This run uses the ASAP7 PDK with modified .lib files. The gates' delay, capacitance and power values were changed, so the results differ from those of the original ASAP7. The other PDK files (.lef, .gds, wire RC) are unchanged.

===== src/rtl/cam_pkg.sv =====
// Shared codes for the CAM loader: FSM states, command field encodings and
// the array input_mode codes.
package cam_pkg;

  typedef enum logic [2:0] {
    IDLE    = 3'd0,
    LOAD    = 3'd1,
    RD_ADDR = 3'd2,
    RD_WAIT = 3'd3,
    RD_CAP  = 3'd4,
    OUT     = 3'd5,
    DONE    = 3'd6
  } state_t;

  localparam logic OP_LOAD   = 1'b0;
  localparam logic OP_UNLOAD = 1'b1;
  localparam logic DIR_ROW   = 1'b0;
  localparam logic DIR_COL   = 1'b1;

  localparam logic [2:0] MODE_NONE    = 3'd0;
  localparam logic [2:0] ROWXROW_CODE = 3'd1;
  localparam logic [2:0] COLXCOL_CODE = 3'd2;

  function automatic logic [2:0] mode_for(input logic       dir,
                                          input logic [2:0] row_code,
                                          input logic [2:0] col_code);
    if (dir == DIR_COL) begin
      return col_code;
    end else begin
      return row_code;
    end
  endfunction

endpackage


===== src/rtl/cam_loader_if.sv =====
// Host-side command, load-stream and unload-stream bundle of the CAM loader.
interface cam_loader_if #(
  parameter int DATA_DEPTH     = 16,
  parameter int ADDR_WIDTH_CAM = 8
);
  logic                      cmd_valid;
  logic                      cmd_ready;
  logic                      cmd_op;
  logic                      cmd_dir;
  logic [ADDR_WIDTH_CAM-1:0] cmd_base;
  logic [ADDR_WIDTH_CAM:0]   cmd_count;
  logic                      in_valid;
  logic                      in_ready;
  logic [DATA_DEPTH-1:0]     in_data;
  logic                      out_valid;
  logic                      out_ready;
  logic [DATA_DEPTH-1:0]     out_data;
  logic                      busy;
  logic                      done;

  modport master (
    output cmd_valid, cmd_op, cmd_dir, cmd_base, cmd_count, in_valid, in_data, out_ready,
    input  cmd_ready, in_ready, out_valid, out_data, busy, done
  );

  modport slave (
    input  cmd_valid, cmd_op, cmd_dir, cmd_base, cmd_count, in_valid, in_data, out_ready,
    output cmd_ready, in_ready, out_valid, out_data, busy, done
  );
endinterface


===== src/rtl/cam_addr_ctr.sv =====
// Row/column index counter: loads a base, steps by one and wraps to zero once
// it reaches the supplied limit (or anything beyond it).
module cam_addr_ctr #(
  parameter int ADDR_WIDTH_CAM = 8
) (
  input  logic                      clk,
  input  logic                      rstIn,
  input  logic                      i_load,
  input  logic [ADDR_WIDTH_CAM-1:0] i_load_val,
  input  logic                      i_inc,
  input  logic [ADDR_WIDTH_CAM-1:0] i_limit,
  output logic [ADDR_WIDTH_CAM-1:0] o_idx
);
  localparam logic [ADDR_WIDTH_CAM-1:0] IDX_ZERO = {ADDR_WIDTH_CAM{1'b0}};
  localparam logic [ADDR_WIDTH_CAM-1:0] IDX_ONE  = {{(ADDR_WIDTH_CAM-1){1'b0}}, 1'b1};

  logic [ADDR_WIDTH_CAM-1:0] r_idx;

  // Index register: load has priority over increment.
  always_ff @(posedge clk) begin
    if (rstIn) begin
      r_idx <= IDX_ZERO;
    end else if (i_load) begin
      r_idx <= i_load_val;
    end else if (i_inc) begin
      r_idx <= (r_idx >= i_limit) ? IDX_ZERO : (r_idx + IDX_ONE);
    end else begin
      r_idx <= r_idx;
    end
  end

  assign o_idx = r_idx;
endmodule


===== src/rtl/cam_loader.sv =====
// Sequences word-wise LOAD (write) and UNLOAD (read) transfers between a host
// stream interface and a transposable CAM array, row- or column-oriented.
module cam_loader
  import cam_pkg::*;
#(
  parameter int         DATA_WIDTH     = 8,
  parameter int         DATA_DEPTH     = 16,
  parameter int         ADDR_WIDTH_CAM = 8,
  parameter logic [2:0] RowxRow        = ROWXROW_CODE,
  parameter logic [2:0] ColxCol        = COLXCOL_CODE
) (
  input  logic                      clk,
  input  logic                      rstIn,
  cam_loader_if.slave               bus,
  input  logic [DATA_WIDTH-1:0]     ext_Mask,
  output logic [DATA_WIDTH-1:0]     cam_Mask,
  output logic [DATA_WIDTH-1:0]     cam_Ip_row,
  output logic [DATA_DEPTH-1:0]     cam_Ip_col,
  output logic [ADDR_WIDTH_CAM-1:0] cam_addr_input_Row,
  output logic [ADDR_WIDTH_CAM-1:0] cam_addr_input_Col,
  output logic [ADDR_WIDTH_CAM-1:0] cam_addr_output_Row,
  output logic [ADDR_WIDTH_CAM-1:0] cam_addr_output_Col,
  output logic [2:0]                cam_input_mode,
  output logic                      cam_wr_n,
  input  logic [DATA_WIDTH-1:0]     cam_Q_out_row,
  input  logic [DATA_DEPTH-1:0]     cam_Q_out_col
);
  localparam logic [ADDR_WIDTH_CAM:0]   ZERO_CNT = {(ADDR_WIDTH_CAM+1){1'b0}};
  localparam logic [ADDR_WIDTH_CAM:0]   ONE_CNT  = {{ADDR_WIDTH_CAM{1'b0}}, 1'b1};
  localparam logic [ADDR_WIDTH_CAM-1:0] ZERO_ADR = {ADDR_WIDTH_CAM{1'b0}};
  localparam logic [ADDR_WIDTH_CAM-1:0] LIM_ROW  = ADDR_WIDTH_CAM'(DATA_DEPTH - 1);
  localparam logic [ADDR_WIDTH_CAM-1:0] LIM_COL  = ADDR_WIDTH_CAM'(DATA_WIDTH - 1);

  state_t r_state, w_state_nxt;
  logic   r_op, r_dir;
  logic   [ADDR_WIDTH_CAM:0]   r_rem, w_rem_nxt;
  logic   [ADDR_WIDTH_CAM-1:0] w_idx, w_limit, w_rd_addr;
  logic   w_ctr_load, w_ctr_inc, w_cmd_fire, w_in_fire, w_out_fire, w_dir_nxt;
  logic   [DATA_DEPTH-1:0]     w_row_ext;

  logic r_cmd_ready, r_in_ready, r_out_valid, r_busy, r_done, r_wr_n;
  logic [DATA_DEPTH-1:0]     r_out_data, r_ip_col;
  logic [DATA_WIDTH-1:0]     r_ip_row, r_cam_mask;
  logic [ADDR_WIDTH_CAM-1:0] r_ain_row, r_ain_col, r_aout_row, r_aout_col;
  logic [2:0]                r_mode;

  cam_addr_ctr #(.ADDR_WIDTH_CAM(ADDR_WIDTH_CAM)) u_idx_ctr (
    .clk       (clk),
    .rstIn     (rstIn),
    .i_load    (w_ctr_load),
    .i_load_val(bus.cmd_base),
    .i_inc     (w_ctr_inc),
    .i_limit   (w_limit),
    .o_idx     (w_idx)
  );

  assign w_cmd_fire = bus.cmd_valid & r_cmd_ready;
  assign w_in_fire  = bus.in_valid  & r_in_ready;
  assign w_out_fire = r_out_valid   & bus.out_ready;

  // Wrap limit, direction of the coming cycle, read address and row zero-extension.
  always_comb begin
    w_limit   = LIM_ROW;
    w_dir_nxt = r_dir;
    w_rd_addr = w_idx;
    w_row_ext = {DATA_DEPTH{1'b0}};
    w_row_ext[DATA_WIDTH-1:0] = cam_Q_out_row;
    if (r_dir == DIR_COL) begin
      w_limit = LIM_COL;
    end else begin
      w_limit = LIM_ROW;
    end
    if (w_cmd_fire) begin
      w_dir_nxt = bus.cmd_dir;
      w_rd_addr = bus.cmd_base;
    end else begin
      w_dir_nxt = r_dir;
      w_rd_addr = w_idx;
    end
  end

  // Next-state logic; the remaining-word count drops once per accepted/captured word.
  always_comb begin
    w_state_nxt = r_state;
    w_rem_nxt   = r_rem;
    w_ctr_load  = 1'b0;
    w_ctr_inc   = 1'b0;
    case (r_state)
      IDLE: begin
        if (w_cmd_fire) begin
          w_ctr_load = 1'b1;
          w_rem_nxt  = bus.cmd_count;
          if (bus.cmd_count == ZERO_CNT) begin
            w_state_nxt = DONE;
          end else if (bus.cmd_op == OP_UNLOAD) begin
            w_state_nxt = RD_ADDR;
          end else begin
            w_state_nxt = LOAD;
          end
        end else begin
          w_state_nxt = IDLE;
        end
      end
      LOAD: begin
        if (r_rem == ZERO_CNT) begin
          w_state_nxt = DONE;
        end else if (w_in_fire) begin
          w_ctr_inc = 1'b1;
          w_rem_nxt = r_rem - ONE_CNT;
        end else begin
          w_state_nxt = LOAD;
        end
      end
      RD_ADDR: w_state_nxt = RD_WAIT;
      RD_WAIT: w_state_nxt = RD_CAP;
      RD_CAP: begin
        w_state_nxt = OUT;
        w_ctr_inc   = 1'b1;
        w_rem_nxt   = r_rem - ONE_CNT;
      end
      OUT: begin
        if (w_out_fire) begin
          w_state_nxt = (r_rem != ZERO_CNT) ? RD_ADDR : DONE;
        end else begin
          w_state_nxt = OUT;
        end
      end
      DONE:    w_state_nxt = IDLE;
      default: w_state_nxt = IDLE;
    endcase
  end

  // State, latched command fields and handshake/status outputs.
  always_ff @(posedge clk) begin
    if (rstIn) begin
      r_state     <= IDLE;
      r_rem       <= ZERO_CNT;
      r_op        <= OP_LOAD;
      r_dir       <= DIR_ROW;
      r_cmd_ready <= 1'b1;
      r_in_ready  <= 1'b0;
      r_out_valid <= 1'b0;
      r_busy      <= 1'b0;
      r_done      <= 1'b0;
      r_wr_n      <= 1'b1;
      r_mode      <= MODE_NONE;
      r_cam_mask  <= {DATA_WIDTH{1'b0}};
    end else begin
      r_state     <= w_state_nxt;
      r_rem       <= w_rem_nxt;
      r_op        <= w_cmd_fire ? bus.cmd_op : r_op;
      r_dir       <= w_dir_nxt;
      r_cmd_ready <= (w_state_nxt == IDLE);
      r_in_ready  <= (w_state_nxt == LOAD) && (w_rem_nxt != ZERO_CNT);
      r_out_valid <= (w_state_nxt == OUT);
      r_busy      <= (w_state_nxt != IDLE);
      r_done      <= (w_state_nxt == DONE);
      r_wr_n      <= ~(w_in_fire && (r_op == OP_LOAD));
      r_mode      <= (w_state_nxt == IDLE) ? MODE_NONE : mode_for(w_dir_nxt, RowxRow, ColxCol);
      r_cam_mask  <= (w_state_nxt == IDLE) ? ext_Mask : {DATA_WIDTH{1'b0}};
    end
  end

  // Array write/read addresses and data; only the addressed orientation gets the index.
  always_ff @(posedge clk) begin
    if (rstIn) begin
      r_ip_row   <= {DATA_WIDTH{1'b0}};
      r_ip_col   <= {DATA_DEPTH{1'b0}};
      r_ain_row  <= ZERO_ADR;
      r_ain_col  <= ZERO_ADR;
      r_aout_row <= ZERO_ADR;
      r_aout_col <= ZERO_ADR;
      r_out_data <= {DATA_DEPTH{1'b0}};
    end else begin
      if (w_in_fire) begin
        r_ip_row  <= bus.in_data[DATA_WIDTH-1:0];
        r_ip_col  <= bus.in_data;
        r_ain_row <= (r_dir == DIR_ROW) ? w_idx : ZERO_ADR;
        r_ain_col <= (r_dir == DIR_COL) ? w_idx : ZERO_ADR;
      end else begin
        r_ip_row  <= r_ip_row;
        r_ip_col  <= r_ip_col;
        r_ain_row <= r_ain_row;
        r_ain_col <= r_ain_col;
      end
      if (w_state_nxt == RD_ADDR) begin
        r_aout_row <= (w_dir_nxt == DIR_ROW) ? w_rd_addr : ZERO_ADR;
        r_aout_col <= (w_dir_nxt == DIR_COL) ? w_rd_addr : ZERO_ADR;
      end else begin
        r_aout_row <= r_aout_row;
        r_aout_col <= r_aout_col;
      end
      if (r_state == RD_CAP) begin
        r_out_data <= (r_dir == DIR_COL) ? cam_Q_out_col : w_row_ext;
      end else begin
        r_out_data <= r_out_data;
      end
    end
  end

  assign bus.cmd_ready       = r_cmd_ready;
  assign bus.in_ready        = r_in_ready;
  assign bus.out_valid       = r_out_valid;
  assign bus.out_data        = r_out_data;
  assign bus.busy            = r_busy;
  assign bus.done            = r_done;
  assign cam_Mask            = r_cam_mask;
  assign cam_Ip_row          = r_ip_row;
  assign cam_Ip_col          = r_ip_col;
  assign cam_addr_input_Row  = r_ain_row;
  assign cam_addr_input_Col  = r_ain_col;
  assign cam_addr_output_Row = r_aout_row;
  assign cam_addr_output_Col = r_aout_col;
  assign cam_input_mode      = r_mode;
  assign cam_wr_n            = r_wr_n;
endmodule

===== src/flat_wrapper.sv =====
// flat-port wrapper written by rule: the top's interface ports become plain ports
module cam_loader_flat import cam_pkg::*;
#(
  parameter int         DATA_WIDTH     = 8,
  parameter int         DATA_DEPTH     = 16,
  parameter int         ADDR_WIDTH_CAM = 8,
  parameter logic [2:0] RowxRow        = ROWXROW_CODE,
  parameter logic [2:0] ColxCol        = COLXCOL_CODE
)
  (clk, rstIn, ext_Mask, cam_Mask, cam_Ip_row, cam_Ip_col, cam_addr_input_Row, cam_addr_input_Col, cam_addr_output_Row, cam_addr_output_Col, cam_input_mode, cam_wr_n, cam_Q_out_row, cam_Q_out_col, bus_cmd_valid, bus_cmd_op, bus_cmd_dir, bus_cmd_base, bus_cmd_count, bus_in_valid, bus_in_data, bus_out_ready, bus_cmd_ready, bus_in_ready, bus_out_valid, bus_out_data, bus_busy, bus_done);
  cam_loader_if #(.DATA_DEPTH(DATA_DEPTH), .ADDR_WIDTH_CAM(ADDR_WIDTH_CAM)) bus_i ();
  input  logic clk;
  input  logic rstIn;
  input  logic [DATA_WIDTH-1:0] ext_Mask;
  output logic [DATA_WIDTH-1:0] cam_Mask;
  output logic [DATA_WIDTH-1:0] cam_Ip_row;
  output logic [DATA_DEPTH-1:0] cam_Ip_col;
  output logic [ADDR_WIDTH_CAM-1:0] cam_addr_input_Row;
  output logic [ADDR_WIDTH_CAM-1:0] cam_addr_input_Col;
  output logic [ADDR_WIDTH_CAM-1:0] cam_addr_output_Row;
  output logic [ADDR_WIDTH_CAM-1:0] cam_addr_output_Col;
  output logic [2:0] cam_input_mode;
  output logic cam_wr_n;
  input  logic [DATA_WIDTH-1:0] cam_Q_out_row;
  input  logic [DATA_DEPTH-1:0] cam_Q_out_col;
  input wire logic [$bits(bus_i.cmd_valid)-1:0] bus_cmd_valid;
  input wire logic [$bits(bus_i.cmd_op)-1:0] bus_cmd_op;
  input wire logic [$bits(bus_i.cmd_dir)-1:0] bus_cmd_dir;
  input wire logic [$bits(bus_i.cmd_base)-1:0] bus_cmd_base;
  input wire logic [$bits(bus_i.cmd_count)-1:0] bus_cmd_count;
  input wire logic [$bits(bus_i.in_valid)-1:0] bus_in_valid;
  input wire logic [$bits(bus_i.in_data)-1:0] bus_in_data;
  input wire logic [$bits(bus_i.out_ready)-1:0] bus_out_ready;
  output wire logic [$bits(bus_i.cmd_ready)-1:0] bus_cmd_ready;
  output wire logic [$bits(bus_i.in_ready)-1:0] bus_in_ready;
  output wire logic [$bits(bus_i.out_valid)-1:0] bus_out_valid;
  output wire logic [$bits(bus_i.out_data)-1:0] bus_out_data;
  output wire logic [$bits(bus_i.busy)-1:0] bus_busy;
  output wire logic [$bits(bus_i.done)-1:0] bus_done;
  assign bus_i.cmd_valid = bus_cmd_valid;
  assign bus_i.cmd_op = bus_cmd_op;
  assign bus_i.cmd_dir = bus_cmd_dir;
  assign bus_i.cmd_base = bus_cmd_base;
  assign bus_i.cmd_count = bus_cmd_count;
  assign bus_i.in_valid = bus_in_valid;
  assign bus_i.in_data = bus_in_data;
  assign bus_i.out_ready = bus_out_ready;
  assign bus_cmd_ready = bus_i.cmd_ready;
  assign bus_in_ready = bus_i.in_ready;
  assign bus_out_valid = bus_i.out_valid;
  assign bus_out_data = bus_i.out_data;
  assign bus_busy = bus_i.busy;
  assign bus_done = bus_i.done;
  cam_loader #(.DATA_WIDTH(DATA_WIDTH), .DATA_DEPTH(DATA_DEPTH), .ADDR_WIDTH_CAM(ADDR_WIDTH_CAM), .RowxRow(RowxRow), .ColxCol(ColxCol)) u_core (.clk(clk), .rstIn(rstIn), .bus(bus_i), .ext_Mask(ext_Mask), .cam_Mask(cam_Mask), .cam_Ip_row(cam_Ip_row), .cam_Ip_col(cam_Ip_col), .cam_addr_input_Row(cam_addr_input_Row), .cam_addr_input_Col(cam_addr_input_Col), .cam_addr_output_Row(cam_addr_output_Row), .cam_addr_output_Col(cam_addr_output_Col), .cam_input_mode(cam_input_mode), .cam_wr_n(cam_wr_n), .cam_Q_out_row(cam_Q_out_row), .cam_Q_out_col(cam_Q_out_col));
endmodule

===== config.mk =====
export PLATFORM = asap7
export DESIGN_NAME = cam_loader_flat
export DESIGN_NICKNAME = d
export VERILOG_FILES = /design/src/rtl/cam_pkg.sv /design/src/rtl/cam_loader_if.sv /design/src/rtl/cam_addr_ctr.sv /design/src/rtl/cam_loader.sv /design/src/flat_wrapper.sv
export SDC_FILE = /design/constraint.sdc
export NUM_CORES = 1
export LEC_CHECK = 0
export BUFFER_PORTS_ARGS = -buffer_cell BUFx4_ASAP7_75t_R
export CORE_ASPECT_RATIO = 1.4
export CORE_MARGIN = 1
export CORE_UTILIZATION = 40
export CORNER = WC
export CTS_CLUSTER_DIAMETER = 30
export DETAILED_ROUTE_END_ITERATION = 6
export GPL_ROUTABILITY_DRIVEN = 0
export REMOVE_ABC_BUFFERS = 1
export SETUP_SLACK_MARGIN = 30.0
export SKIP_LAST_GASP = 1
export SLEW_MARGIN = 20
export SYNTH_ARGS = -nofsm -noshare
export SYNTH_HDL_FRONTEND = slang
export SYNTH_HIERARCHICAL = 1
export SYNTH_MINIMUM_KEEP_SIZE = 0
export SYNTH_SLANG_ARGS = --single-unit
export WC_NLDM_LIB_FILES = /design/modified/asap7sc7p5t_AO_RVT_SS_nldm_211120.lib /design/modified/asap7sc7p5t_INVBUF_RVT_SS_nldm_220122.lib /design/modified/asap7sc7p5t_OA_RVT_SS_nldm_211120.lib /design/modified/asap7sc7p5t_SIMPLE_RVT_SS_nldm_211120.lib /design/modified/asap7sc7p5t_SEQ_RVT_SS_nldm_220123.lib

===== constraint.sdc =====
# times in ps, capacitances in fF
create_clock -name clk -period 1135 [get_ports clk]
set_input_delay 170.25 -clock clk [delete_from_list [all_inputs] [get_ports clk]]
set_output_delay 170.25 -clock clk [all_outputs]
set_load 0.5 [all_outputs]

===== asap7_excerpts/config.mk =====
# Some lines of asap7/config.mk
# A value set with ?= is a default, which the design's own settings replace.
export DONT_USE_CELLS          = *x1p*_ASAP7* *xp*_ASAP7*
export DONT_USE_CELLS          += SDF* ICG*
export MIN_ROUTING_LAYER       ?= M2
export MIN_CLK_ROUTING_LAYER   ?= M4
export MAX_ROUTING_LAYER       ?= M7

===== asap7_excerpts/tech.lef =====
# Some lines of asap7/lef/asap7_tech_1x_201209.lef
LAYER M2
  TYPE ROUTING ;
  DIRECTION HORIZONTAL ;
  WIDTH 0.018 ;
  PITCH 0.045 0.036 ;
END M2
LAYER M3
  TYPE ROUTING ;
  DIRECTION VERTICAL ;
  PITCH 0.036 ;
  WIDTH 0.018 ;
END M3
LAYER M4
  TYPE ROUTING ;
  DIRECTION HORIZONTAL ;
  PITCH 0.048 ;
  WIDTH 0.024 ;
END M4
LAYER M5
  TYPE ROUTING ;
  DIRECTION VERTICAL ;
  PITCH 0.048 ;
  WIDTH 0.024 ;
END M5
LAYER M6
  TYPE ROUTING ;
  DIRECTION HORIZONTAL ;
  PITCH 0.064 ;
  WIDTH 0.032 ;
END M6
LAYER M7
  TYPE ROUTING ;
  DIRECTION VERTICAL ;
  PITCH 0.064 ;
  WIDTH 0.032 ;
  TYPE ROUTING ;
  DIRECTION VERTICAL ;
END M7
# Some lines of asap7/lef/asap7sc7p5t_28_R_1x_220121a.lef
SITE asap7sc7p5t
  CLASS CORE ;
  SIZE 0.054 BY 0.270 ;
END asap7sc7p5t

===== asap7_excerpts/setRC.tcl =====
# Some lines of asap7/setRC.tcl
# kohm/um and fF/um, for estimates until the routed wires are extracted.
set_layer_rc -layer M2 -resistance 4.62311E-02 -capacitance 1.84542E-01
set_layer_rc -layer M3 -resistance 3.63251E-02 -capacitance 1.53955E-01
set_layer_rc -layer M4 -resistance 2.03083E-02 -capacitance 1.89434E-01
set_layer_rc -layer M5 -resistance 1.93005E-02 -capacitance 1.71593E-01
set_layer_rc -layer M6 -resistance 1.18619E-02 -capacitance 1.76146E-01
set_layer_rc -layer M7 -resistance 1.25311E-02 -capacitance 1.47030E-01
set_wire_rc -signal -resistance 3.23151E-02 -capacitance 1.73323E-01
set_wire_rc -clock -resistance 5.13971E-02 -capacitance 1.44549E-01

===== asap7_excerpts/modified/cells.lib =====
/* Modified .lib (not the original ASAP7 values) */
/* An excerpt, not the whole library; the values are the modified ones that the flow read. It holds,
   for a selection of cell families, the type with the most total area after synthesis. It also
   covers part of the worst setup path after layout. Delay tables are given for some arcs of that
   path, cut to the rows and columns near its slews and loads. Where several tables fit an arc's
   edges, the slowest sets its delay; tables that set no delay on this path are left out. The other
   tables are samples, cut to their first index points. Units and nominal conditions, the same in
   each file, are given once. Everything else is left out. */
/* /design/modified/asap7sc7p5t_AO_RVT_SS_nldm_211120.lib (modified) */
library (asap7sc7p5t_AO_RVT_SS_nldm_211120) {
  delay_model : table_lookup;
  capacitive_load_unit (1,ff);
  leakage_power_unit : "1pW";
  time_unit : "1ps";
  voltage_unit : "1V";
  input_threshold_pct_fall : 50;
  input_threshold_pct_rise : 50;
  nom_voltage : 0.63;
  output_threshold_pct_fall : 50;
  output_threshold_pct_rise : 50;
  slew_lower_threshold_pct_fall : 10;
  slew_lower_threshold_pct_rise : 10;
  slew_upper_threshold_pct_fall : 90;
  slew_upper_threshold_pct_rise : 90;
  lu_table_template (delay_template_7x7_x1) {
    variable_1 : input_net_transition;
    variable_2 : total_output_net_capacitance;
  }
  cell (AO21x1_ASAP7_75t_R) {
    area : 0.08748;
    leakage_power () {
      value : 2840.11;
    }
    pin (Y) {
      direction : output;
      function : "(A1 * A2) + (B)";
      timing () {
        related_pin : "B";
        timing_sense : positive_unate;
        timing_type : combinational;
        when : "(!A1 * A2)";
        cell_fall (delay_template_7x7_x1) {
          index_1 ("20, 40, 80");
          index_2 ("5.76, 11.52, 23.04");
          values ( \
            "86.1265, 125.168, 202.684", \
            "92.727, 131.77, 209.298", \
            "103.391, 142.497, 220.03" \
          );
        }
      }
    }
    pin (A1) {
      direction : input;
      capacitance : 0.38588;
    }
    pin (A2) {
      direction : input;
      capacitance : 0.396189;
    }
    pin (B) {
      direction : input;
      capacitance : 0.396856;
    }
  }
}
/* /design/modified/asap7sc7p5t_INVBUF_RVT_SS_nldm_220122.lib (modified) */
library (asap7sc7p5t_INVBUF_RVT_SS_nldm_211120) {
  lu_table_template (delay_template_7x7_x1) {
    variable_1 : input_net_transition;
    variable_2 : total_output_net_capacitance;
  }
  power_lut_template (power_template_7x7_x1) {
    variable_1 : input_transition_time;
    variable_2 : total_output_net_capacitance;
  }
  cell (BUFx2_ASAP7_75t_R) {
    area : 0.0729;
    leakage_power () {
      value : 1810.46;
    }
    pin (Y) {
      direction : output;
      function : "A";
      internal_power () {
        related_pin : "A";
        rise_power (power_template_7x7_x1) {
          index_1 ("5, 10");
          index_2 ("1.44, 2.88");
          values ( \
            "0.171168, 0.178964", \
            "0.168801, 0.176336" \
          );
        }
      }
    }
    pin (A) {
      direction : input;
      capacitance : 0.460915;
    }
  }
  cell (BUFx3_ASAP7_75t_R) {
    area : 0.08748;
    pin (Y) {
      direction : output;
      function : "A";
      timing () {
        related_pin : "A";
        timing_sense : positive_unate;
        timing_type : combinational;
        cell_fall (delay_template_7x7_x1) {
          index_1 ("10, 20, 40");
          index_2 ("11.52, 23.04, 46.08");
          values ( \
            "55.905, 79.2012, 125.157", \
            "60.4313, 83.7457, 129.684", \
            "68.9726, 92.121, 138.054" \
          );
        }
      }
    }
    pin (A) {
      direction : input;
      capacitance : 0.534813;
    }
  }
  cell (INVx1_ASAP7_75t_R) {
    area : 0.04374;
    leakage_power () {
      value : 629.371;
    }
    pin (Y) {
      direction : output;
      function : "!A";
      timing () {
        related_pin : "A";
        timing_sense : negative_unate;
        timing_type : combinational;
        cell_fall (delay_template_7x7_x1) {
          index_1 ("80, 160, 320");
          index_2 ("0.72, 1.44, 2.88, 5.76");
          values ( \
            "28.585, 38.0608, 51.9528, 72.3859", \
            "38.6818, 51.7664, 70.909, 99.9132", \
            "51.7753, 70.2099, 97.1061, 137.625" \
          );
        }
      }
      internal_power () {
        related_pin : "A";
        rise_power (power_template_7x7_x1) {
          index_1 ("5, 10");
          index_2 ("0.72, 1.44, 2.88");
          values ( \
            "0.109301, 0.110989, 0.112188", \
            "0.106177, 0.108582, 0.109996" \
          );
        }
      }
    }
    pin (A) {
      direction : input;
      capacitance : 0.526677;
    }
  }
}
/* /design/modified/asap7sc7p5t_OA_RVT_SS_nldm_211120.lib (modified) */
library (asap7sc7p5t_OA_RVT_SS_nldm_211120) {
  lu_table_template (delay_template_7x7_x1) {
    variable_1 : input_net_transition;
    variable_2 : total_output_net_capacitance;
  }
  cell (OA211x2_ASAP7_75t_R) {
    area : 0.11664;
    leakage_power () {
      value : 2761.01;
    }
    pin (Y) {
      direction : output;
      function : "(A1 * B * C) + (A2 * B * C)";
    }
    pin (A1) {
      direction : input;
      capacitance : 0.38464;
    }
    pin (A2) {
      direction : input;
      capacitance : 0.409193;
    }
    pin (B) {
      direction : input;
      capacitance : 0.310201;
    }
    pin (C) {
      direction : input;
      capacitance : 0.318883;
    }
  }
  cell (OA21x2_ASAP7_75t_R) {
    area : 0.10206;
    pin (Y) {
      direction : output;
      function : "(A1 * B) + (A2 * B)";
      timing () {
        related_pin : "B";
        timing_sense : positive_unate;
        timing_type : combinational;
        when : "(A1 * !A2)";
        cell_fall (delay_template_7x7_x1) {
          index_1 ("20, 40, 80, 160");
          index_2 ("2.88, 5.76, 11.52");
          values ( \
            "58.2352, 71.1644, 95.1483", \
            "69.8927, 82.9713, 106.842", \
            "87.4011, 100.734, 125.009", \
            "110.581, 124.753, 149.407" \
          );
        }
      }
    }
    pin (A1) {
      direction : input;
      capacitance : 0.436054;
    }
    pin (A2) {
      direction : input;
      capacitance : 0.461485;
    }
    pin (B) {
      direction : input;
      capacitance : 0.451867;
    }
  }
}
/* /design/modified/asap7sc7p5t_SIMPLE_RVT_SS_nldm_211120.lib (modified) */
library (asap7sc7p5t_SIMPLE_RVT_SS_nldm_211120) {
  lu_table_template (delay_template_7x7_x1) {
    variable_1 : input_net_transition;
    variable_2 : total_output_net_capacitance;
  }
  cell (AND3x1_ASAP7_75t_R) {
    area : 0.08748;
    leakage_power () {
      value : 1749.05;
    }
    pin (Y) {
      direction : output;
      function : "(A * B * C)";
      timing () {
        related_pin : "A";
        timing_sense : positive_unate;
        timing_type : combinational;
        cell_rise (delay_template_7x7_x1) {
          index_1 ("5, 10, 20");
          index_2 ("0.72, 1.44");
          values ( \
            "50.8099, 60.053", \
            "52.7278, 61.9164", \
            "57.1241, 66.3397" \
          );
        }
      }
    }
    pin (A) {
      direction : input;
      capacitance : 0.499288;
    }
    pin (B) {
      direction : input;
      capacitance : 0.465131;
    }
    pin (C) {
      direction : input;
      capacitance : 0.464412;
    }
  }
  cell (MAJx2_ASAP7_75t_R) {
    area : 0.13122;
    leakage_power () {
      value : 3417.13;
    }
    pin (Y) {
      direction : output;
      function : "(A * B) + (A * C) + (B * C)";
      timing () {
        related_pin : "A";
        timing_sense : positive_unate;
        timing_type : combinational;
        cell_rise (delay_template_7x7_x1) {
          index_1 ("5, 10");
          index_2 ("1.44, 2.88, 5.76");
          values ( \
            "28.2219, 33.4636, 42.5406", \
            "29.5795, 34.8066, 43.8946" \
          );
        }
      }
    }
    pin (A) {
      direction : input;
      capacitance : 0.572556;
    }
    pin (B) {
      direction : input;
      capacitance : 1.07762;
    }
    pin (C) {
      direction : input;
      capacitance : 0.9091;
    }
  }
  cell (NAND2x1_ASAP7_75t_R) {
    area : 0.08748;
    leakage_power () {
      value : 1295.27;
    }
    pin (Y) {
      direction : output;
      function : "(!A) + (!B)";
      timing () {
        related_pin : "A";
        timing_sense : negative_unate;
        timing_type : combinational;
        cell_rise (delay_template_7x7_x1) {
          index_1 ("5, 10, 20");
          index_2 ("0.72, 1.44, 2.88");
          values ( \
            "17.6626, 23.2631, 34.2282", \
            "19.6026, 25.2513, 36.2619", \
            "23.777, 29.3913, 40.4023" \
          );
        }
      }
    }
    pin (A) {
      direction : input;
      capacitance : 0.961895;
    }
    pin (B) {
      direction : input;
      capacitance : 0.961422;
    }
  }
  cell (NOR2x1_ASAP7_75t_R) {
    area : 0.08748;
    leakage_power () {
      value : 1758.29;
    }
    pin (Y) {
      direction : output;
      function : "(!A * !B)";
      timing () {
        related_pin : "A";
        timing_sense : negative_unate;
        timing_type : combinational;
        cell_rise (delay_template_7x7_x1) {
          index_1 ("5, 10, 20");
          index_2 ("0.72, 1.44");
          values ( \
            "17.7098, 23.6154", \
            "19.7825, 25.732", \
            "23.3708, 29.3647" \
          );
        }
      }
    }
    pin (A) {
      direction : input;
      capacitance : 0.770968;
    }
    pin (B) {
      direction : input;
      capacitance : 0.783636;
    }
  }
  cell (OR3x1_ASAP7_75t_R) {
    area : 0.08748;
    leakage_power () {
      value : 1117.62;
    }
    pin (Y) {
      direction : output;
      function : "(A) + (B) + (C)";
      timing () {
        related_pin : "B";
        timing_sense : positive_unate;
        timing_type : combinational;
        cell_fall (delay_template_7x7_x1) {
          index_1 ("80, 160");
          index_2 ("0.72, 1.44");
          values ( \
            "82.7575, 91.0476", \
            "98.303, 107.013" \
          );
        }
      }
    }
    pin (A) {
      direction : input;
      capacitance : 0.510736;
    }
    pin (B) {
      direction : input;
      capacitance : 0.47514;
    }
    pin (C) {
      direction : input;
      capacitance : 0.475624;
    }
  }
  cell (TIEHIx1_ASAP7_75t_R) {
    area : 0.04374;
    leakage_power () {
      value : 1.41065;
    }
    pin (H) {
      direction : output;
      function : "1";
    }
  }
  cell (XNOR2x2_ASAP7_75t_R) {
    area : 0.16038;
    leakage_power () {
      value : 3607.96;
    }
    pin (Y) {
      direction : output;
      function : "(A * B) + (!A * !B)";
      timing () {
        related_pin : "A";
        timing_sense : positive_unate;
        timing_type : combinational;
        when : "B";
        cell_rise (delay_template_7x7_x1) {
          index_1 ("5, 10, 20");
          index_2 ("1.44, 2.88, 5.76");
          values ( \
            "39.9601, 47.3348, 60.0769", \
            "41.6185, 48.9957, 61.7391", \
            "44.887, 52.2507, 64.9981" \
          );
        }
      }
    }
    pin (A) {
      direction : input;
      capacitance : 0.884147;
    }
    pin (B) {
      direction : input;
      capacitance : 0.841615;
    }
  }
}
/* /design/modified/asap7sc7p5t_SEQ_RVT_SS_nldm_220123.lib (modified) */
library (asap7sc7p5t_SEQ_RVT_SS_nldm_220123) {
  lu_table_template (delay_template_7x7) {
    variable_1 : input_net_transition;
    variable_2 : total_output_net_capacitance;
  }
  power_lut_template (passive_power_template_7x1) {
    variable_1 : input_transition_time;
  }
  cell (DFFHQNx1_ASAP7_75t_R) {
    area : 0.2916;
    leakage_power () {
      value : 4911.25;
    }
    pin (QN) {
      direction : output;
      function : "IQN";
      timing () {
        related_pin : "CLK";
        timing_sense : non_unate;
        timing_type : rising_edge;
        cell_rise (delay_template_7x7) {
          index_1 ("40, 80");
          index_2 ("2.88, 5.76, 11.52");
          values ( \
            "169.209, 204.466, 267.925", \
            "186.516, 221.776, 285.219" \
          );
        }
      }
    }
    pin (CLK) {
      direction : input;
      capacitance : 0.473436;
      internal_power () {
        when : "(!D * !QN)";
        fall_power (passive_power_template_7x1) {
          index_1 ("5, 10");
          values ( \
            "0.857474, 0.853478" \
          );
        }
      }
    }
    pin (D) {
      direction : input;
      capacitance : 0.55621;
    }
    ff (IQN,IQNN) {
      clocked_on : "CLK";
      next_state : "!D";
    }
  }
}

(results with the modified .lib)
# Use of the excerpt's cells after synthesis
[synth_cells_by_type]
columns = ["cell_type", "n", "total_area_um2"]
rows = [
  ["DFFHQNx1", 102, 29.743],
  ["INVx1", 131, 5.730],
  ["BUFx2", 73, 5.322],
  ["OR3x1", 50, 4.374],
  ["NOR2x1", 48, 4.199],
  ["AND3x1", 46, 4.024],
  ["AO21x1", 46, 4.024],
  ["OA211x2", 33, 3.849],
  ["NAND2x1", 32, 2.799],
  ["OA21x2", 24, 2.449],
  ["XNOR2x2", 4, 0.642],
  ["BUFx3", 3, 0.262],
  ["MAJx2", 2, 0.262],
  ["TIEHIx1", 1, 0.044],
  ["other types (27)", 97, 11.824],
  ["total", 692, 79.548],
]

# Slew, load and delay along the final worst setup path
# Extracted parasitics: loads include the wires, and delays are computed at the effective capacitance, not at the whole load.
[layout_launch]
path_type = "flip-flop to flip-flop"
launch_clk_at_ps = 124.6
[layout_path_arcs]
columns = ["cell_type", "arc", "edges", "input_wire_delay_ps", "in_slew_ps", "fanout", "load_fF", "cell_delay_ps", "t_out_ps"]
rows = [
  ["DFFHQNx1", "CLK to QN", "rise to rise", 0.0, 61.3, 10, 7.37, 231.2, 355.8],
  ["INVx1", "A to Y", "rise to fall", 0.4, 204.9, 4, 2.84, 77.5, 433.8],
  ["OR3x1", "B to Y", "fall to fall", 0.1, 88.3, 1, 0.65, 83.6, 517.4],
  ["BUFx3", "A to Y", "fall to fall", 0.0, 30.9, 20, 14.41, 67.6, 585.1],
  ["OA21x2", "B to Y", "fall to fall", 0.8, 74.2, 7, 4.51, 92.1, 678.0],
  ["INVx2", "A to Y", "fall to rise", 0.4, 57.2, 14, 9.32, 62.5, 740.9],
  ["INVx1", "A to Y", "rise to fall", 2.0, 93.7, 1, 0.43, 26.3, 769.2],
  ["OR5x1", "B to Y", "fall to fall", 0.0, 28.5, 1, 0.49, 94.2, 863.4],
  ["AO21x1", "B to Y", "fall to fall", 0.0, 36.5, 8, 7.86, 105.3, 968.7],
  ["OAI21x1", "A1 to Y", "fall to rise", 0.7, 124.0, 1, 0.65, 60.2, 1029.7],
]
[layout_capture]
arrival_ps = 1029.7
required_time_ps = 1211.5
path_slack_ps = 181.8

(results with the modified .lib)
==> flow_summary.yaml <==
clock_network:
  hold_buffers: 0
  cts_tree: "done"
  cts_root_buf: "BUFx4_ASAP7_75t_R"
  clk_path_buf_depth: 2
  htreeDepth: 3
  postCtsResizedCells: 0
  clock_transition_at_path_regs_ps: 61
  cts_buffers: 9
  insertion_delay_ps: 125
  tritoncts_num_sinks: 102
  post-cts-setup-buffers: 0
synthesis:
  yosys.cell_types.count: 41
  synth.avg_cell_area_um2: 0.115
  synthArstFlopShare_pct: 0
  synth-seq-area-share_pct: 37.4
  synth.cell_area_um2: 79.5
  netlist_instances: 692
  synth.ff_latch_count: 102
  synth_top_flop_cell: "DFFHQNx1_ASAP7_75t_R"
  yosys_warnings: 34
worst_hold_path:
  min_delay_worst_endpoint: "u_core/cam_Mask[7]$_SDFF_PP0_"
  worst_hold_path.num_cells: 2
  min_path_type: "input port to register"
  hold_crit_start: "ext_Mask[7]"
timing:
  hold_viol_final: 0
  unrepaired_setup_endpoints_after_global_routing: "false"
  max_freq_mhz: 1050
  final.setup_skew_ps: 10.2
  totalNegativeSetupSlack_ps: 0
  worstMarginPinSlew_ps: 228
  slew-limit-headroom_pct: 28.6
  timing.final.setup_violations: 0
  final_min_period_over_clock_period_pct: 84.0
  drv_slew: 0
  layout_min_cycle_time_ps: 953
job:
  max_cap_viol_count: 0
setup_path:
  timing.reg2reg.setup_slack_ps: 182
  cp_required_ps: 1212
  crit-reg2reg-launch: "u_core/r_state[1]$_SDFF_PP0_"
  r2r.worst_path.cells: 9
  r2r-end: "u_core/u_idx_ctr/o_idx[4]$_SDFFE_PP0P_"
  startpoint_type: "register"
  worst_path_largest_cell_delay_ps: 231
  setup.worst_path.end_class: "register"
  critical-path-slowest-cell: "DFFHQNx1_ASAP7_75t_R"
  worstPathMaxFanout: 20
  worst-setup-path-type: "register to register"
  worstPathArrival_ps: 1030
  cp_cell_sequence: "INVx1 -> OR3x1 -> BUFx3 -> OA21x2 -> INVx2 -> INVx1 -> OR5x1 -> AO21x1 -> OAI21x1"
  critical-path-top-cell-by-count: "INVx1_ASAP7_75t_R"
finish:
  final_area_um2: 96.1
  layout_common_cells: "BUFx4_ASAP7_75t_R (168), INVx1_ASAP7_75t_R (130), DFFHQNx1_ASAP7_75t_R (99)"
  antenna_cells: 0
  mostFrequentLayoutCell: "BUFx4_ASAP7_75t_R"
  final_net_count: 872
  layout-area-overhead-vs-synth_pct: 20.8
  fraction_of_layout_instances_using_a_drive_strength_above_1_pct: 35.7
  final_core_utilization_pct: 49.1
global_route:
  groute.layer.m2.usage_pct: 17.5
  global_route.usage.m3_pct: 18.5
  groute.layer.m4.usage_pct: 2.42
  grt_pass1_wl_mm: 2.83
  grt_overflow: 0
  grt_busiest_layer: "M3"
  grt_pass1_vias: 5810
  grt_use_total_pct: 8.48
  grt_max_degree: 36
route:
  drt-wirelength-per-cell_um: 1.94
  first_pass_iters: 4
  detail_route.iter0.violations: 162
  finalWirelength_mm: 1.80
  remaining_drc_errors: 0
  route.vias.total: 5887
  viasPerCell: 6.35
  ant_nets: 0
floorplan:
  io-pin-count: 161
  core-area_um2: 196
  rows: 61
  floorplan.die.width_um: 13.9
  start_util_pct: 40.7
  die-area_um2: 260
  die_height_um: 18.7
placed_design:
  hpwlAfterDp_mm: 1.35
  port_buffers: 159
  placement.cell_area_um2: 94.3
power_and_ir_drop:
  power.ir.vdd_worst_mv: 1.27
  p_per_area_mw_per_mm2: 4610
  cellLeakagePower_uw: 1.67
run_status:
  status: "finished, final reports clean"
## state kept, by name, summed over array words and instances (netlist names), 2 cells and up
| signal | count |
|---|---|
| u_core/bus.out_data | 16 |
| u_core/cam_Ip_col | 16 |
| u_core/cam_Mask | 8 |
| u_core/cam_addr_input_Col | 8 |
| u_core/cam_addr_input_Row | 8 |
| u_core/cam_addr_output_Col | 8 |
| u_core/cam_addr_output_Row | 8 |
| u_core/cam_input_mode | 2 |
| u_core/r_rem | 9 |
| u_core/r_state | 3 |
| u_core/u_idx_ctr/o_idx | 8 |
## stage by stage
stage | hold slack (ps) | std cells | power [uW] | setup WS, ps
2_1_floorplan | 133 | 624 | 351 | 234
3_3_place_gp | 142 | 911 | 400 | 226
3_5_place_dp | 139 | 911 | 402 | 207
4_1_cts | 72.0 | 927 | 444 | 190
5_1_grt | 63.3 | 927 | 456 | 152
6_report | 76.5 | 927 | 443 | 182
## critical path: cells and delay by family (launching register included)
family	cells	cell delay, ps
compound gates	3	258
buf+inv	4	234
flops	1	231
simple gates	2	178
## cell usage after synthesis, types with 4 or more instances
| cell | n | area, um2 |
|---|---|---|
| OR3x1_ASAP7_75t_R | 50 | 4.37 |
| OAI21x1_ASAP7_75t_R | 10 | 1.17 |
| XOR2x2_ASAP7_75t_R | 4 | 0.642 |
| AOI21x1_ASAP7_75t_R | 7 | 0.816 |
| NAND2x1_ASAP7_75t_R | 32 | 2.80 |
| INVx1_ASAP7_75t_R | 131 | 5.73 |
| AOI211x1_ASAP7_75t_R | 9 | 1.57 |
| NOR2x1_ASAP7_75t_R | 48 | 4.20 |
| XNOR2x2_ASAP7_75t_R | 4 | 0.642 |
| BUFx2_ASAP7_75t_R | 73 | 5.32 |
| DFFHQNx1_ASAP7_75t_R | 102 | 29.7 |
| AO32x1_ASAP7_75t_R | 7 | 0.816 |
| AND2x2_ASAP7_75t_R | 21 | 1.84 |
| AO21x1_ASAP7_75t_R | 46 | 4.02 |
| AND4x1_ASAP7_75t_R | 5 | 0.510 |
| OA21x2_ASAP7_75t_R | 24 | 2.45 |
| OA211x2_ASAP7_75t_R | 33 | 3.85 |
| AND3x1_ASAP7_75t_R | 46 | 4.02 |
## kinds of logic after synthesis
| group | count (synthesis) | synth area share [%] |
|---|---|---|
| adder cells (fa/ha/maj) | 2 | 0.330 |
| flip-flops | 102 | 37.4 |
| AO/OA/AOI/OAI | 148 | 20.8 |
| other | 2 | 0.110 |
| XOR/XNOR | 8 | 1.61 |
| buffers and inverters | 215 | 15.3 |
| AND/OR/NAND/NOR | 215 | 24.5 |
## how the worst max path moves through the flow
stage / start / endpoint / slack, ps
final: u_core/r_state[1]$_SDFF_PP0_ / u_core/u_idx_ctr/o_idx[4]$_SDFFE_PP0P_ / 182
after detailed placement: u_core/r_state[1]$_SDFF_PP0_ / u_core/u_idx_ctr/o_idx[1]$_SDFFE_PP0P_ / 207
after floorplan: u_core/r_state[1]$_SDFF_PP0_ / u_core/u_idx_ctr/o_idx[1]$_SDFFE_PP0P_ / 234
after global placement: u_core/r_state[0]$_SDFF_PP0_ / u_core/u_idx_ctr/o_idx[5]$_SDFFE_PP0P_ / 226
after CTS: u_core/r_state[0]$_SDFF_PP0_ / u_core/u_idx_ctr/o_idx[1]$_SDFFE_PP0P_ / 190
after global routing: u_core/r_state[1]$_SDFF_PP0_ / u_core/u_idx_ctr/o_idx[4]$_SDFFE_PP0P_ / 152
## where the power goes
group	switching (uW)	internal (uW)
logic	69.6	90.6
clock network	30.7	17.8
registers	14.8	218
## metal layers
layer  vias to the layer above  routed length, um
M1                        2410                  -
M2                        3111                691
M3                         301                910
M4                          65                135
M5                           0                 59
M6                           0                  0
M7                           -                  0
## final cells by class
class / instances / area (um2)
tap: 122 / 3.56
clock buffer: 9 / 0.919
timing repair buffer: 165 / 16.8
clock inverter: 7 / 0.904
multi-input combinational: 373 / 37.6
sequential: 102 / 29.8
tie: 15 / 0.656
inverter: 134 / 5.93
fill: 1058 / 99.6
(Power assumes the default switching activity.)
